## src/rtl/biquad8_coeff_loader_if.sv

```systemverilog
// Host staging-bank port plus the serial coefficient port towards the biquad8 DSP B cascade.
// Latency: none (wires only); backpressure: none, the host sees busy_o/pending_o as status.
// The master side drives writes and commits; the slave side is the loader.
interface biquad8_coeff_loader_if #(
    parameter int COEFF_BITS = 18,
    parameter int ADDR_BITS  = 4
);
    logic                  wr_en_i;
    logic [ADDR_BITS-1:0]  wr_addr_i;
    logic [COEFF_BITS-1:0] wr_dat_i;
    logic                  commit_i;
    logic                  busy_o;
    logic                  pending_o;
    logic                  done_o;
    logic [COEFF_BITS-1:0] coeff_dat_o;
    logic                  coeff_wr_o;
    logic                  coeff_update_o;

    modport master (
        output wr_en_i, wr_addr_i, wr_dat_i, commit_i,
        input  busy_o, pending_o, done_o, coeff_dat_o, coeff_wr_o, coeff_update_o
    );

    modport slave (
        input  wr_en_i, wr_addr_i, wr_dat_i, commit_i,
        output busy_o, pending_o, done_o, coeff_dat_o, coeff_wr_o, coeff_update_o
    );
endinterface

```

## src/rtl/biquad8_coeff_loader.sv

```systemverilog
// Stages host coefficient writes, snapshots them on commit and shifts them out highest address first.
// Latency: first coeff_wr_o one cycle after commit, 2*NCOEFF+2 cycles per load.
// Backpressure: none; a commit while busy is queued one deep and further commits merge into it.
module biquad8_coeff_loader #(
    parameter int NCOEFF     = 2,
    parameter int COEFF_BITS = 18,
    parameter int ADDR_BITS  = 4
) (
    input  logic                 clk,
    input  logic                 rst,
    biquad8_coeff_loader_if.slave bus
);
    localparam int IDX_BITS = (NCOEFF > 1) ? $clog2(NCOEFF) : 1;
    localparam logic [IDX_BITS-1:0] LAST_IDX = IDX_BITS'(NCOEFF - 1);

    typedef logic [COEFF_BITS-1:0] coeff_t;
    typedef enum logic [2:0] {IDLE, WRITE, HOLD, UPDATE, FLUSH} state_t;

    state_t              state, state_nxt;
    coeff_t              bank     [NCOEFF];
    coeff_t              bank_nxt [NCOEFF];
    coeff_t              snap     [NCOEFF];
    logic [IDX_BITS-1:0] idx, idx_nxt;
    logic                pending, pending_nxt;
    logic                take_snap;
    logic                start;

    logic                busy_q, busy_nxt;
    logic                done_q, done_nxt;
    logic                wr_q, wr_nxt;
    logic                upd_q, upd_nxt;
    coeff_t              dat_q, dat_nxt;

    // Write-through view of the staging bank: a same-cycle write lands in the snapshot.
    always_comb begin
        for (int i = 0; i < NCOEFF; i++) begin
            bank_nxt[i] = (bus.wr_en_i && (bus.wr_addr_i == ADDR_BITS'(i))) ? bus.wr_dat_i : bank[i];
        end
    end

    assign start = bus.commit_i || pending;

    always_comb begin
        state_nxt   = state;
        idx_nxt     = idx;
        pending_nxt = pending;
        take_snap   = 1'b0;
        dat_nxt     = dat_q;

        if (bus.commit_i && (state != IDLE)) begin
            pending_nxt = 1'b1;
        end

        case (state)
            IDLE, FLUSH: begin
                if (start) begin
                    take_snap   = 1'b1;
                    idx_nxt     = LAST_IDX;
                    pending_nxt = 1'b0;
                    dat_nxt     = bank_nxt[NCOEFF-1];
                    state_nxt   = WRITE;
                end else begin
                    state_nxt   = IDLE;
                end
            end
            WRITE: begin
                state_nxt = HOLD;
            end
            // The filter registers its clock enable, so data stays put for one extra cycle.
            HOLD: begin
                if (idx == '0) begin
                    state_nxt = UPDATE;
                end else begin
                    idx_nxt   = idx - 1'b1;
                    dat_nxt   = snap[idx - 1'b1];
                    state_nxt = WRITE;
                end
            end
            UPDATE: begin
                state_nxt = FLUSH;
            end
            default: begin
                state_nxt = IDLE;
            end
        endcase

        busy_nxt = (state_nxt != IDLE);
        wr_nxt   = (state_nxt == WRITE);
        upd_nxt  = (state_nxt == UPDATE);
        done_nxt = (state_nxt == FLUSH);
    end

    always_ff @(posedge clk or posedge rst) begin
        if (rst) begin
            state   <= IDLE;
            idx     <= '0;
            pending <= 1'b0;
            busy_q  <= 1'b0;
            done_q  <= 1'b0;
            wr_q    <= 1'b0;
            upd_q   <= 1'b0;
            dat_q   <= '0;
        end else begin
            state   <= state_nxt;
            idx     <= idx_nxt;
            pending <= pending_nxt;
            busy_q  <= busy_nxt;
            done_q  <= done_nxt;
            wr_q    <= wr_nxt;
            upd_q   <= upd_nxt;
            dat_q   <= dat_nxt;
        end
    end

    always_ff @(posedge clk or posedge rst) begin
        if (rst) begin
            for (int i = 0; i < NCOEFF; i++) begin
                bank[i] <= '0;
                snap[i] <= '0;
            end
        end else begin
            for (int i = 0; i < NCOEFF; i++) begin
                bank[i] <= bank_nxt[i];
                if (take_snap) begin
                    snap[i] <= bank_nxt[i];
                end
            end
        end
    end

    assign bus.busy_o         = busy_q;
    assign bus.pending_o      = pending;
    assign bus.done_o         = done_q;
    assign bus.coeff_dat_o    = dat_q;
    assign bus.coeff_wr_o     = wr_q;
    assign bus.coeff_update_o = upd_q;
endmodule

```

## src/flat_wrapper.sv

```systemverilog
// flat-port wrapper written by rule: the top's interface ports become plain ports
module biquad8_coeff_loader_flat 
#(
    parameter int NCOEFF     = 2,
    parameter int COEFF_BITS = 18,
    parameter int ADDR_BITS  = 4
)
  (clk, rst, bus_wr_en_i, bus_wr_addr_i, bus_wr_dat_i, bus_commit_i, bus_busy_o, bus_pending_o, bus_done_o, bus_coeff_dat_o, bus_coeff_wr_o, bus_coeff_update_o);
  biquad8_coeff_loader_if #(.COEFF_BITS(COEFF_BITS), .ADDR_BITS(ADDR_BITS)) bus_i ();
  input  logic clk;
  input  logic rst;
  input wire logic [$bits(bus_i.wr_en_i)-1:0] bus_wr_en_i;
  input wire logic [$bits(bus_i.wr_addr_i)-1:0] bus_wr_addr_i;
  input wire logic [$bits(bus_i.wr_dat_i)-1:0] bus_wr_dat_i;
  input wire logic [$bits(bus_i.commit_i)-1:0] bus_commit_i;
  output wire logic [$bits(bus_i.busy_o)-1:0] bus_busy_o;
  output wire logic [$bits(bus_i.pending_o)-1:0] bus_pending_o;
  output wire logic [$bits(bus_i.done_o)-1:0] bus_done_o;
  output wire logic [$bits(bus_i.coeff_dat_o)-1:0] bus_coeff_dat_o;
  output wire logic [$bits(bus_i.coeff_wr_o)-1:0] bus_coeff_wr_o;
  output wire logic [$bits(bus_i.coeff_update_o)-1:0] bus_coeff_update_o;
  assign bus_i.wr_en_i = bus_wr_en_i;
  assign bus_i.wr_addr_i = bus_wr_addr_i;
  assign bus_i.wr_dat_i = bus_wr_dat_i;
  assign bus_i.commit_i = bus_commit_i;
  assign bus_busy_o = bus_i.busy_o;
  assign bus_pending_o = bus_i.pending_o;
  assign bus_done_o = bus_i.done_o;
  assign bus_coeff_dat_o = bus_i.coeff_dat_o;
  assign bus_coeff_wr_o = bus_i.coeff_wr_o;
  assign bus_coeff_update_o = bus_i.coeff_update_o;
  biquad8_coeff_loader #(.NCOEFF(NCOEFF), .COEFF_BITS(COEFF_BITS), .ADDR_BITS(ADDR_BITS)) u_core (.clk(clk), .rst(rst), .bus(bus_i));
endmodule
```

## config.mk

```make
export PLATFORM = ihp-sg13g2
export DESIGN_NAME = biquad8_coeff_loader_flat
export DESIGN_NICKNAME = d
export VERILOG_FILES = /design/src/rtl/biquad8_coeff_loader_if.sv /design/src/rtl/biquad8_coeff_loader.sv /design/src/flat_wrapper.sv
export SDC_FILE = /design/constraint.sdc
export NUM_CORES = 1
export LEC_CHECK = 0
export ABC_CLOCK_PERIOD_IN_PS = 2800
export BUFFER_PORTS_ARGS = -buffer_cell sg13g2_buf_4
export CAP_MARGIN = 20
export CORE_MARGIN = 20
export CORE_UTILIZATION = 30
export DETAILED_ROUTE_END_ITERATION = 10
export PLACE_DENSITY = 0.48
export SLEW_MARGIN = 20
export SYNTH_ARGS = -nofsm -noshare
export SYNTH_HDL_FRONTEND = slang
export SYNTH_SLANG_ARGS = --single-unit
export TNS_END_PERCENT = 100
```

## constraint.sdc

```tcl
create_clock -name clk -period 2.8 [get_ports clk]
set_input_delay 0.56 -clock clk [delete_from_list [all_inputs] [get_ports clk]]
set_output_delay 0.56 -clock clk [all_outputs]
set_load 0.005 [all_outputs]
```

==> results of run 1 <==
[final timing paths]
path                       cells past startpoint                                   to
min in group asynchronous                      2             u_core.bank[8]$_DFF_PP0_
min reg2reg                                    1  u_core.bus.coeff_update_o$_DFF_PP0_
max                                            7            u_core.bank[10]$_DFF_PP0_
max in group asynchronous                      5             u_core.bank[2]$_DFF_PP0_
min                                            1  u_core.bus.coeff_update_o$_DFF_PP0_
max reg2reg                                    6          u_core.snap[26]$_DFFE_PP0P_
[power groups by stage]
stage / clock network [mW] / logic [mW] / registers (mW)
final: 1.21 / 0.782 / 2.20
after detailed placement: 0 / 0.802 / 2.22
after floorplan: 0 / 0.544 / 2.18
after global routing: 1.27 / 0.874 / 2.24
after CTS: 1.23 / 0.803 / 2.21
after global placement: 0 / 0.795 / 2.22
[layout make-up]
class	count	area, um2	share of cell area
clock buffers	17	749	0.0983
inverters	7	38.1	0.00500
multi-input cells	147	1980	0.259
flip-flops and latches	80	3920	0.514
repair buffers	81	942	0.124
[flip-flops by register name (all words and copies together) (netlist names)]
signal and count:
u_core.bank 36, u_core.bus.busy_o 1, u_core.bus.coeff_dat_o 18, u_core.bus.coeff_update_o 1
u_core.bus.coeff_wr_o 1, u_core.bus.done_o 1, u_core.bus.pending_o 1, u_core.idx 1
u_core.snap 18, u_core.state 2
[cells in the final DEF, fill, tap and decap left out, types with 2 or more instances in the layout]
cell	n
and2_1	3
o21ai_1	2
buf_4	48
nand3b_1	17
nand2_1	2
nor2b_1	3
inv_1	7
nor2_1	4
nand2b_1	3
dfrbpq_1	80
a22oi_1	19
buf_16	16
mux2_2	18
nor4_2	2
buf_1	30
mux2_1	36
nand3_1	34
buf_2	3
[cell families after synthesis]
group,after synthesis,synth area share
AO/OA/AOI/OAI,22,0.0376
buffers and inverters,26,0.0494
flip-flops,80,0.632
multiplexers,54,0.163
AND/OR/NAND/NOR,71,0.118
[stage by stage]
step           hold slack [ns]  instance area, um2  setup WS, ns  power [mW]  instances
3_5_place_dp             0.283                6870         0.913        3.02        315
6_report                 0.290                7620          1.22        4.19        332
2_1_floorplan            0.254                6200         0.644        2.73        253
4_1_cts                  0.292                7620          1.22        4.24        332
5_1_grt                  0.309                7620          1.12        4.38        332
3_3_place_gp             0.278                6870         0.982        3.01        315
[metal layers]
| metal | track usage | up-vias | part of all wire |
|---|---|---|---|
| Metal5 | 0 | - | 0 |
| Metal4 | 0 | 0 | 0.0031 |
| Metal3 | 0.0745 | 6 | 0.47 |
| Metal2 | 0.111 | 969 | 0.52 |
| Metal1 | - | 1131 | - |
==> qor.tcl, run 1 <==
set qor(synth.cell_area_mm2) 0.00620
set qor(finish.utilization) 0.380
set qor(power.combinational.fraction) 0.186
set qor(power.density_cell_area_mw_per_mm2) 550
set qor(antenna_found_initial) 0
set qor(io_pins) 49
set qor(cts_buffers) 17
set qor(critical-path-top-delay-family) {buffers and inverters}
set qor(cts-root-to-sink-buffers) 2
set qor(power_frac_clock) 0.288
set qor(well_tap_count) 0
set qor(totalWireLength_mm) 10.5
set qor(dr.pass1.iters) 4
set qor(syn_inst) 253
set qor(die_area_mm2) 0.0338
set qor(fin_skew_ns) 0.00622
set qor(flow.area_growth_from_synthesis_pct) 22.9
set qor(vdd.ir_drop.worst_uv) 6360
set qor(i_o_buffers) 48
set qor(track_usage) 0.0453
set qor(seq_power_share) 0.526
set qor(slew_headroom) 0.876
set qor(crit-reg2reg-launch) {u_core.state[0]$_DFF_PP0_}
set qor(setup.worst_path.start) {bus_wr_addr_i[1]}
set qor(clk_pin_slew_worst_paths_ns) 0.03
set qor(yosysWarnings) 1
set qor(yosys.area.top_type_share) 0.632
set qor(synth_top_cell_by_area) {dfrbpq_1}
set qor(timing.critical_path.mode_cell) {buf_1}
set qor(vias_per_cell) 6.34
set qor(crit_path_cell_trace) {buf_4 > nand2b_2 > nor4_2 > buf_1 > buf_2 > buf_1 > mux2_1}
set qor(setup_violations) 0
set qor(dp_hpwl_mm) 7.95
set qor(cts.repair_timing.setup_buffer_count) 0
set qor(report.final.hold_viol_count) 0
set qor(floorplan.rows) 37
set qor(grt_max_degree) 17
set qor(net-switching-power_mw) 0.814
set qor(largest_stage_delay_on_the_critical_path_ns) 0.25
set qor(drtAntennaViolNets) 0
set qor(finalSetupTns_ns) 0
set qor(via_count_of_the_first_global_routing_pass) 2451
set qor(synth.distinct_cells) 23
set qor(synth_fp_nets) 279
set qor(max_cap_violations) 0
set qor(cts_max_level) 4
set qor(cts.repair.resized) 0
set qor(cts.sink_count) 80
set qor(worst_skew_pair.late_latency_ns) 0.29
set qor(grt_pass1_wl_mm) 16.9
set qor(final.period_utilization) 0.566
set qor(cellInternalPower_mw) 3.38
set qor(critical_path_class) {primary input to register}
set qor(drt_drc_violations_left) 0
set qor(globalplace.congestion) 0.488
set qor(most_frequent_cells_after_synthesis) {dfrbpq_1 (80), mux2_1 (36), nand3_1 (34)}
set qor(antenna-diode-count) 0
set qor(routed-via-count) 2106
set qor(ys_dominant_reg_cell) {dfrbpq_1}
set qor(wirelength_metal2_mm) 5.53
set qor(fmax_mhz) 631
set qor(worst-path-max-fanout) 8
set qor(wl_metal4_um) 33
set qor(synthTopCellsByArea) {dfrbpq_1 (63%), mux2_1 (11%), mux2_2 (5.8%)}
set qor(num-fill-cells) 1231
set qor(min_from) {u_core.idx$_DFFE_PP0P_}
set qor(minimum_clock_period_ns) 1.58
set qor(die_y_um) 184
set qor(cts-hold-fix-buffers) 0
set qor(total_leakage_power_nw) 834
set qor(worst_setup_path_start_kind) {primary input}
set qor(worst-slew-pin-transition_ns) 0.310
set qor(starting_utilization_of_the_core_area) 0.309
set qor(overflow) 0
set qor(status) {complete, but fails checks}
set qor(initialDrtViolationCount) 78
set qor(setup_repair_after_global_routing_missed_its_margin) {no}
set qor(num-nets-final) 360
set qor(routedWlPerCell_um) 31.7
set qor(drv_fanout) 1
set qor(yosys.cell_count.top_type) {dfrbpq_1}
set qor(setup.reg_to_reg.worst_slack_ns) 1.36
set qor(power.share.switching) 0.194
set qor(synthesized_area_per_cell_um2) 24.5
set qor(report.final.slew_viol_count) 0
set qor(synth.yosys.seq_area_share) 0.632
set qor(timing.critical_path.arrival_ns) 1.75
set qor(critPathSlowestCell) {nor4_2}
set qor(cts_tree) {built}
set qor(cts_root_buf) {buf_8}
set qor(layout-drive-gt1-share) 0.268
set qor(floorplan.core_area_mm2) 0.0201
set qor(cp_data_required_time_ns) 2.97
set qor(critical_path.endpoint_type) {register}
set qor(die_w_um) 184
set qor(wl_metal3_mm) 4.98
set qor(synth-seq-cells) 80
set qor(min-delay-path-class) {register to register}
set qor(worst-path-buf-inv) 4
set qor(failed_checks) {max-fanout violations}
Note: power is estimated with default switching activity, not from simulation.
==> inputs of run 2 (changes only) <==
- ABC_CLOCK_PERIOD_IN_PS: 2800 -> 1450
- PLACE_DENSITY: 0.48 -> 0.49
- clock period: 2.8 -> 1.45 ns (I/O delays scaled with it)
==> qor.tcl, run 2 (synthesis results as in run 1) <==
set qor(well_tap_count) 0 ;# unchanged
set qor(placed_cells) 329 ;# was 315
set qor(layoutNonFillerInstCount) 346 ;# was 332
set qor(cts-hold-fix-buffers) 0 ;# unchanged
set qor(worst_setup_path_start_kind) {primary input} ;# unchanged
set qor(fin_skew_ns) 0.00303 ;# was 0.00622 ns
set qor(clk_pin_slew_worst_paths_ns) 0.03 ;# about the same
set qor(final.period_utilization) 0.793
set qor(layout_commonest_cell) {dfrbpq_1} ;# unchanged
set qor(setup.worst_path.start) {bus_wr_addr_i[1]} ;# unchanged
set qor(grt_pass1_wl_mm) 16.8 ;# was 16.9 mm
set qor(slew_headroom) 0.847 ;# was 0.876
set qor(i_o_buffers) 48 ;# unchanged
set qor(largest_register_ff_count) 36 ;# unchanged
set qor(timing.critical_path.arrival_ns) 1.32 ;# was 1.75 ns
set qor(initialDrtViolationCount) 87 ;# was 78
set qor(vias_per_cell) 6.26 ;# was 6.34
set qor(antenna_found_initial) 0 ;# unchanged
set qor(critical_r2r_capture) {u_core.bus.coeff_dat_o[12]$_DFFE_PP0P_} ;# was u_core.snap[26]$_DFFE_PP0P_
set qor(report.final.hold_viol_count) 0 ;# unchanged
set qor(routedWlPerCell_um) 30.9 ;# was 31.7 um
set qor(track_usage) 0.0457 ;# was 0.0453
set qor(drtAntennaViolNets) 0 ;# unchanged
set qor(power.density_cell_area_mw_per_mm2) 1060 ;# was 550 mW/mm2
set qor(floorplan.rows) 37 ;# unchanged
set qor(place_ws_ns) -0.0380 ;# was 0.913 ns
set qor(cp_data_required_time_ns) 1.62 ;# was 2.97 ns
set qor(totalWireLength_mm) 10.7 ;# was 10.5 mm
set qor(critPathSlowestCell) {nor4_2} ;# unchanged
set qor(globalplace.congestion) 0.486 ;# was 0.488
set qor(die_w_um) 184 ;# unchanged
set qor(timing.critical_path.mode_cell) {buf_4} ;# was buf_1
set qor(vdd.ir_drop.worst_uv) 8300 ;# was 6360 uV
set qor(crit-reg2reg-launch) {u_core.state[0]$_DFF_PP0_} ;# unchanged
set qor(dp_hpwl_mm) 7.95 ;# about the same
set qor(cts.sink_count) 80 ;# unchanged
set qor(holdWs_ns) 0.198 ;# was 0.290 ns
set qor(cts_max_level) 4 ;# unchanged
set qor(report.final.slew_viol_count) 0 ;# unchanged
set qor(largest_stage_delay_on_the_critical_path_ns) 0.31 ;# was 0.25 ns
set qor(starting_utilization_of_the_core_area) 0.309 ;# unchanged
set qor(routed-via-count) 2166 ;# was 2,106
set qor(layout-drive-gt1-share) 0.289 ;# was 0.268
set qor(critical_path.endpoint_type) {register} ;# unchanged
set qor(cts-root-to-sink-buffers) 2 ;# unchanged
set qor(setup_violations) 0 ;# unchanged
set qor(finalSetupTns_ns) 0 ;# unchanged
set qor(mostFrequentLayoutCells) {dfrbpq_1 (80), buf_4 (49), mux2_1 (36), nand3_1 (34), buf_1 (34)} ;# was dfrbpq_1 (80), buf_4 (48), mux2_1 (36), nand3_1 (34), buf_1 (30)
set qor(failed_checks) {max-fanout violations} ;# unchanged
set qor(grt_max_degree) 17 ;# unchanged
set qor(fmax_mhz) 870
set qor(min_from) {bus_commit_i} ;# was u_core.idx$_DFFE_PP0P_
set qor(regMostFlops) {u_core.bank} ;# unchanged
set qor(drv_fanout) 1 ;# unchanged
set qor(floorplan.core_area_mm2) 0.0201 ;# unchanged
set qor(die_y_um) 184 ;# unchanged
set qor(max_cap_violations) 0 ;# unchanged
set qor(num-nets-final) 374 ;# was 360
set qor(setup_repair_after_global_routing_missed_its_margin) {no} ;# unchanged
set qor(worst-path-max-fanout) 7 ;# was 8
set qor(cts_root_buf) {buf_8} ;# unchanged
set qor(overflow) 0 ;# unchanged
set qor(minimum_clock_period_ns) 1.15
set qor(holdPathStages) 3 ;# was 1
set qor(min-delay-path-class) {primary input to register} ;# was register to register
set qor(setup.reg_to_reg.worst_slack_ns) 0.34 ;# was 1.36 ns
set qor(cts.repair.resized) 0 ;# unchanged
set qor(antenna-diode-count) 0 ;# unchanged
set qor(cts_tree) {built} ;# unchanged
set qor(total_leakage_power_nw) 829 ;# was 834 nW
set qor(cts.repair_timing.setup_buffer_count) 0 ;# unchanged
set qor(die_area_mm2) 0.0338 ;# unchanged
set qor(timing.reg2reg.worst_path_depth) 5 ;# was 6
set qor(drt_drc_violations_left) 0 ;# unchanged
set qor(flow.area_growth_from_synthesis_pct) 26.2 ;# was 22.9%
set qor(via_count_of_the_first_global_routing_pass) 2463 ;# was 2,451
set qor(critical_path_class) {primary input to register} ;# unchanged
set qor(critPathCapture) {u_core.snap[28]$_DFFE_PP0P_} ;# was u_core.bank[10]$_DFF_PP0_
set qor(crit_path_cell_trace) {buf_4 > nand2b_2 > nor4_2 > buf_4 > mux2_2 > mux2_1} ;# was buf_4 > nand2b_2 > nor4_2 > buf_1 > buf_2 > buf_1 > mux2_1
set qor(status) {complete, but fails checks} ;# unchanged
set qor(io_pins) 49 ;# unchanged
set qor(cts_buffers) 17 ;# unchanged
set qor(total_power_mw) 8.25 ;# was 4.19 mW
set qor(worst_skew_pair.late_latency_ns) 0.29 ;# about the same
set qor(worst-slew-pin-transition_ns) 0.383 ;# was 0.310 ns
set qor(dr.pass1.iters) 4 ;# unchanged
set qor(finalWorstSetupSlack_ns) 0.301 ;# was 1.22 ns
set qor(num-fill-cells) 1208 ;# was 1,231
==> run 2: cell count changes in the layout (fill, tap and decap cells not counted), sizes merged <==
| cell | before | now |
|---|---|---|
| buf | 98 | 112 |
==> run 2: worst max-delay path: cells and delay by family <==
| family | cells | cell delay (ns) |
|---|---|---|
| multiplexers | 2 | 0.31 |
| buffers and inverters | 2 | 0.30 |
| AND/OR/NAND/NOR | 2 | 0.42 |
==> run 2: metrics by stage <==
step,cell area (um2),utilization
2_1_floorplan,6200,-
3_3_place_gp,7070,0.352
3_5_place_dp,7070,0.352
4_1_cts,7820,0.390
5_1_grt,7820,0.390
6_report,7820,0.390
==> run 2: cell type report <==
cell class | instances | area (um2) | area share
Clock buffer | 17 | 749 | 0.0958
Inverter | 7 | 39.9 | 0.00510
Multi-Input combinational cell | 147 | 1980 | 0.253
Sequential cell | 80 | 3920 | 0.501
Timing Repair Buffer | 95 | 1140 | 0.146
==> run 2: worst min path at each step <==
stage                                                      to  slack, ns
after floorplan           u_core.bus.coeff_update_o$_DFF_PP0_       0.25
after global placement    u_core.bus.coeff_update_o$_DFF_PP0_       0.28
after global routing                u_core.bank[16]$_DFF_PP0_       0.18
after CTS                           u_core.bank[16]$_DFF_PP0_       0.18
after detailed placement  u_core.bus.coeff_update_o$_DFF_PP0_       0.27
final                          u_core.bus.pending_o$_DFF_PP0_       0.20
==> run 2: power by group <==
part	switching [mW]	internal, mW
Sequential	0.244	4.02
Clock	0.700	1.65
Combinational	0.676	0.967
==> run 2: routing by layer <==
metal / up-vias / track usage / part of all wire / wire length [um]
Metal5: - / 0 / 0 / 0
Metal4: 0 / 0 / 0.0051 / 55
Metal3: 7 / 0.0761 / 0.47 / 5030
Metal2: 989 / 0.111 / 0.53 / 5620
Metal1: 1170 / - / - / -
==> inputs of run 3 (changes only) <==
- ABC_AREA: not set -> 1
- ABC_CLOCK_PERIOD_IN_PS: 1450 -> 1000
- clock period: 1.45 -> 1 ns (I/O delays scaled with it)
==> qor.tcl, run 3 <==
set qor(status) {complete, but fails checks} ;# unchanged
set qor(failed_checks) {max-fanout violations} ;# unchanged
set qor(slew_headroom) 0.910 ;# was 0.847
set qor(cts_max_level) 4 ;# unchanged
set qor(i_o_buffers) 48 ;# unchanged
set qor(min-delay-path-class) {primary input to async pin} ;# was primary input to register
set qor(dp_hpwl_mm) 9.59 ;# was 7.95 mm
set qor(synthTopCellsByArea) {dfrbpq_1 (59%), nor2_1 (8.0%), a21oi_1 (7.8%)} ;# was dfrbpq_1 (63%), mux2_1 (11%), mux2_2 (5.8%)
set qor(floorplan.core_area_mm2) 0.0212 ;# was 0.0201 mm2
set qor(num-fill-cells) 1320 ;# was 1,208
set qor(finalSetupTns_ns) 0 ;# unchanged
set qor(regMostFlops) {u_core.bank} ;# unchanged
set qor(antenna_found_initial) 0 ;# unchanged
set qor(synth-seq-cells) 80 ;# unchanged
set qor(timing.critical_path.arrival_ns) 1.11 ;# was 1.32 ns
set qor(initialDrtViolationCount) 62 ;# was 87
set qor(layout-drive-gt1-share) 0.258 ;# was 0.289
set qor(setup.reg_to_reg.worst_slack_ns) 0.06 ;# was 0.34 ns
set qor(yosys.cell_count.top_type) {dfrbpq_1} ;# unchanged
set qor(cts-hold-fix-buffers) 0 ;# unchanged
set qor(synth.cell_area_mm2) 0.00661 ;# was 0.00620 mm2
set qor(worst_setup_path_start_kind) {register} ;# was primary input
set qor(fin_skew_ns) 0.00795 ;# was 0.00303 ns
set qor(setup.worst_path.start) {u_core.bus.done_o$_DFF_PP0_} ;# was bus_wr_addr_i[1]
set qor(most_frequent_cells_after_synthesis) {dfrbpq_1 (80), inv_1 (79), nor2_1 (73)} ;# was dfrbpq_1 (80), mux2_1 (36), nand3_1 (34)
set qor(layoutNonFillerInstCount) 524 ;# was 346
set qor(finish.utilization) 0.404 ;# was 0.390
set qor(worst-slew-pin-transition_ns) 0.227 ;# was 0.383 ns
set qor(num-nets-final) 552 ;# was 374
set qor(ys_dominant_reg_cell) {dfrbpq_1} ;# unchanged
set qor(dr.pass1.iters) 4 ;# unchanged
set qor(floorplan.rows) 38 ;# was 37
set qor(grtUsagemetal4) 0 ;# unchanged
set qor(die_w_um) 188 ;# was 184 um
set qor(flow.area_growth_from_synthesis_pct) 29.9 ;# was 26.2%
set qor(layout_commonest_cell) {dfrbpq_1} ;# unchanged
set qor(drtAntennaViolNets) 0 ;# unchanged
set qor(drt_drc_violations_left) 0 ;# unchanged
set qor(power.density_cell_area_mw_per_mm2) 1470 ;# was 1060 mW/mm2
set qor(totalWireLength_mm) 12.2 ;# was 10.7 mm
set qor(fmax_mhz) 1070
set qor(yosysWarnings) 1 ;# unchanged
set qor(drv_fanout) 1 ;# unchanged
set qor(grt_max_degree) 17 ;# unchanged
set qor(die_y_um) 188 ;# was 184 um
set qor(synth_top_cell_by_area) {dfrbpq_1} ;# unchanged
set qor(grt_busiest_layer) {Metal2} ;# unchanged
set qor(routed-via-count) 2763 ;# was 2,166
set qor(io_pins) 49 ;# unchanged
set qor(placed_cells) 504 ;# was 329
set qor(overflow) 0 ;# unchanged
set qor(cts_root_buf) {buf_8} ;# unchanged
set qor(max_cap_violations) 0 ;# unchanged
set qor(cts_buffers) 17 ;# unchanged
set qor(cts-root-to-sink-buffers) 2 ;# unchanged
set qor(synth.distinct_cells) 17 ;# was 23
set qor(largest_register_ff_count) 36 ;# unchanged
set qor(starting_utilization_of_the_core_area) 0.311 ;# was 0.309
set qor(vdd.ir_drop.worst_uv) 28600 ;# was 8300 uV
set qor(setup_violations) 0 ;# unchanged
set qor(total_leakage_power_nw) 851 ;# was 829 nW
set qor(via_count_of_the_first_global_routing_pass) 3107 ;# was 2,463
set qor(grt_pass1_wl_mm) 19.9 ;# was 16.8 mm
set qor(worst-path-max-fanout) 8 ;# was 7
set qor(critical_path_class) {register to register} ;# was primary input to register
set qor(critical_r2r_capture) {u_core.bus.coeff_dat_o[2]$_DFFE_PP0P_} ;# was u_core.bus.coeff_dat_o[12]$_DFFE_PP0P_
set qor(cp_data_required_time_ns) 1.17 ;# was 1.62 ns
set qor(syn_inst) 417 ;# was 253
set qor(globalplace.congestion) 0.497 ;# was 0.486
set qor(holdWs_ns) 0.125 ;# was 0.198 ns
set qor(clk_pin_slew_worst_paths_ns) 0.03 ;# about the same
set qor(crit-reg2reg-launch) {u_core.bus.done_o$_DFF_PP0_} ;# was u_core.state[0]$_DFF_PP0_
set qor(mostFrequentLayoutCells) {dfrbpq_1 (80), inv_1 (78), buf_4 (64), nor2_1 (62), a21oi_1 (57)} ;# was dfrbpq_1 (80), buf_4 (49), mux2_1 (36), nand3_1 (34), buf_1 (34)
set qor(timing.reg2reg.worst_path_depth) 8 ;# was 5
set qor(die_area_mm2) 0.0355 ;# was 0.0338 mm2
set qor(well_tap_count) 0 ;# unchanged
set qor(report.final.slew_viol_count) 0 ;# unchanged
set qor(vias_per_cell) 5.27 ;# was 6.26
set qor(report.final.hold_viol_count) 0 ;# unchanged
set qor(cts.sink_count) 80 ;# unchanged
set qor(synth_fp_nets) 443 ;# was 279
set qor(grtUsagemetal3) 0.0846 ;# was 0.0761
set qor(worst_skew_pair.late_latency_ns) 0.30 ;# was 0.29 ns
set qor(synth.yosys.seq_area_share) 0.593 ;# was 0.632
set qor(critical_path.endpoint_type) {register} ;# unchanged
set qor(minimum_clock_period_ns) 0.936
set qor(track_usage) 0.0498 ;# was 0.0457
set qor(yosys.area.top_type_share) 0.593 ;# was 0.632
set qor(synthesized_area_per_cell_um2) 15.9 ;# was 24.5 um2
set qor(grt.metal2_usage) 0.118 ;# was 0.111
set qor(cts_tree) {built} ;# unchanged
set qor(antenna-diode-count) 0 ;# unchanged
set qor(setup_repair_after_global_routing_missed_its_margin) {yes} ;# was no
set qor(final.period_utilization) 0.936
set qor(routedWlPerCell_um) 23.2 ;# was 30.9 um
[run 3: cell count changes in the layout (fill, tap and decap cells not counted), moves of 6 or more]
cell and delta:
nand2_2 +13, a22oi_1 -19, nor2_2 +15, a21oi_1 +56
nand2_1 +27, nor2_1 +58, nand3b_1 -17, mux2_2 -18
inv_1 +72, mux2_1 -36, buf_4 +15, buf_1 -6
nor2b_1 +15
[run 3: what timing repair did]
action | in CTS | in global routing
pin swaps | 1 | 2
hold endpoints to repair | 0 | 0
setup endpoints to repair | 6 | 24
resized for setup | 0 | 17
setup buffers | 2 | 1
[run 3: area by class of cell]
| cell class | instances | area, um2 | area share |
|---|---|---|---|
| timing repair buffer | 110 | 1410 | 0.164 |
| multi-input combinational | 235 | 2040 | 0.238 |
| sequential | 80 | 3920 | 0.456 |
| clock buffer | 17 | 749 | 0.0872 |
| inverter | 82 | 468 | 0.0545 |
[run 3: cell families (layout without fill, tap and decap cells)]
kind of cell	Yosys count	in the layout	synth area share
and+or+nand+nor	177	177	0.222
buffers and inverters	102	209	0.105
DFF	80	80	0.593
AOI/OAI and AO/OA	58	58	0.0804
[run 3: worst max-delay path by stage]
stage                                                   to  slack (ns)  cells past startpoint
finish               u_core.bus.coeff_dat_o[2]$_DFFE_PP0P_        0.06                      8
detailed placement  u_core.bus.coeff_dat_o[17]$_DFFE_PP0P_       -0.09                      8
global placement    u_core.bus.coeff_dat_o[17]$_DFFE_PP0P_       -0.09                      8
global route        u_core.bus.coeff_dat_o[15]$_DFFE_PP0P_       -0.01                      8
CTS                                 u_core.idx$_DFFE_PP0P_        0.03                      6
floorplan            u_core.bus.coeff_dat_o[0]$_DFFE_PP0P_        0.08                      7
[run 3: metrics by stage]
step           total power [mW]  area (um2)  setup slack [ns]
2_1_floorplan              7.79        6620            0.0814
6_report                   12.6        8590            0.0641
4_1_cts                    12.6        8510            0.0270
3_3_place_gp               9.08        7730           -0.0860
5_1_grt                    13.3        8590          -0.00967
3_5_place_dp               9.09        7730           -0.0865
[run 3: critical path, stage by stage (launching register included)]
cell	delay, ns
dfrbpq_1	0.18
inv_2	0.03
nand2_2	0.05
nor2_2	0.11
nand2_2	0.11
buf_2	0.13
nor2b_1	0.09
nor2_2	0.06
a21oi_1	0.07
[run 3: power breakdown]
group          total, mW  switching [mW]  internal [mW]
clock network       3.39            1.00           2.39
registers           6.13           0.317           5.81
logic               3.07            1.47           1.59
total               12.6            2.79           9.79
[run 3: layer usage]
| layer | up-vias | routed length [um] |
|---|---|---|
| Metal2 | 1197 | 6380 |
| Metal4 | 0 | 41 |
| Metal5 | - | 0 |
| Metal3 | 13 | 5730 |
| Metal1 | 1553 | - |
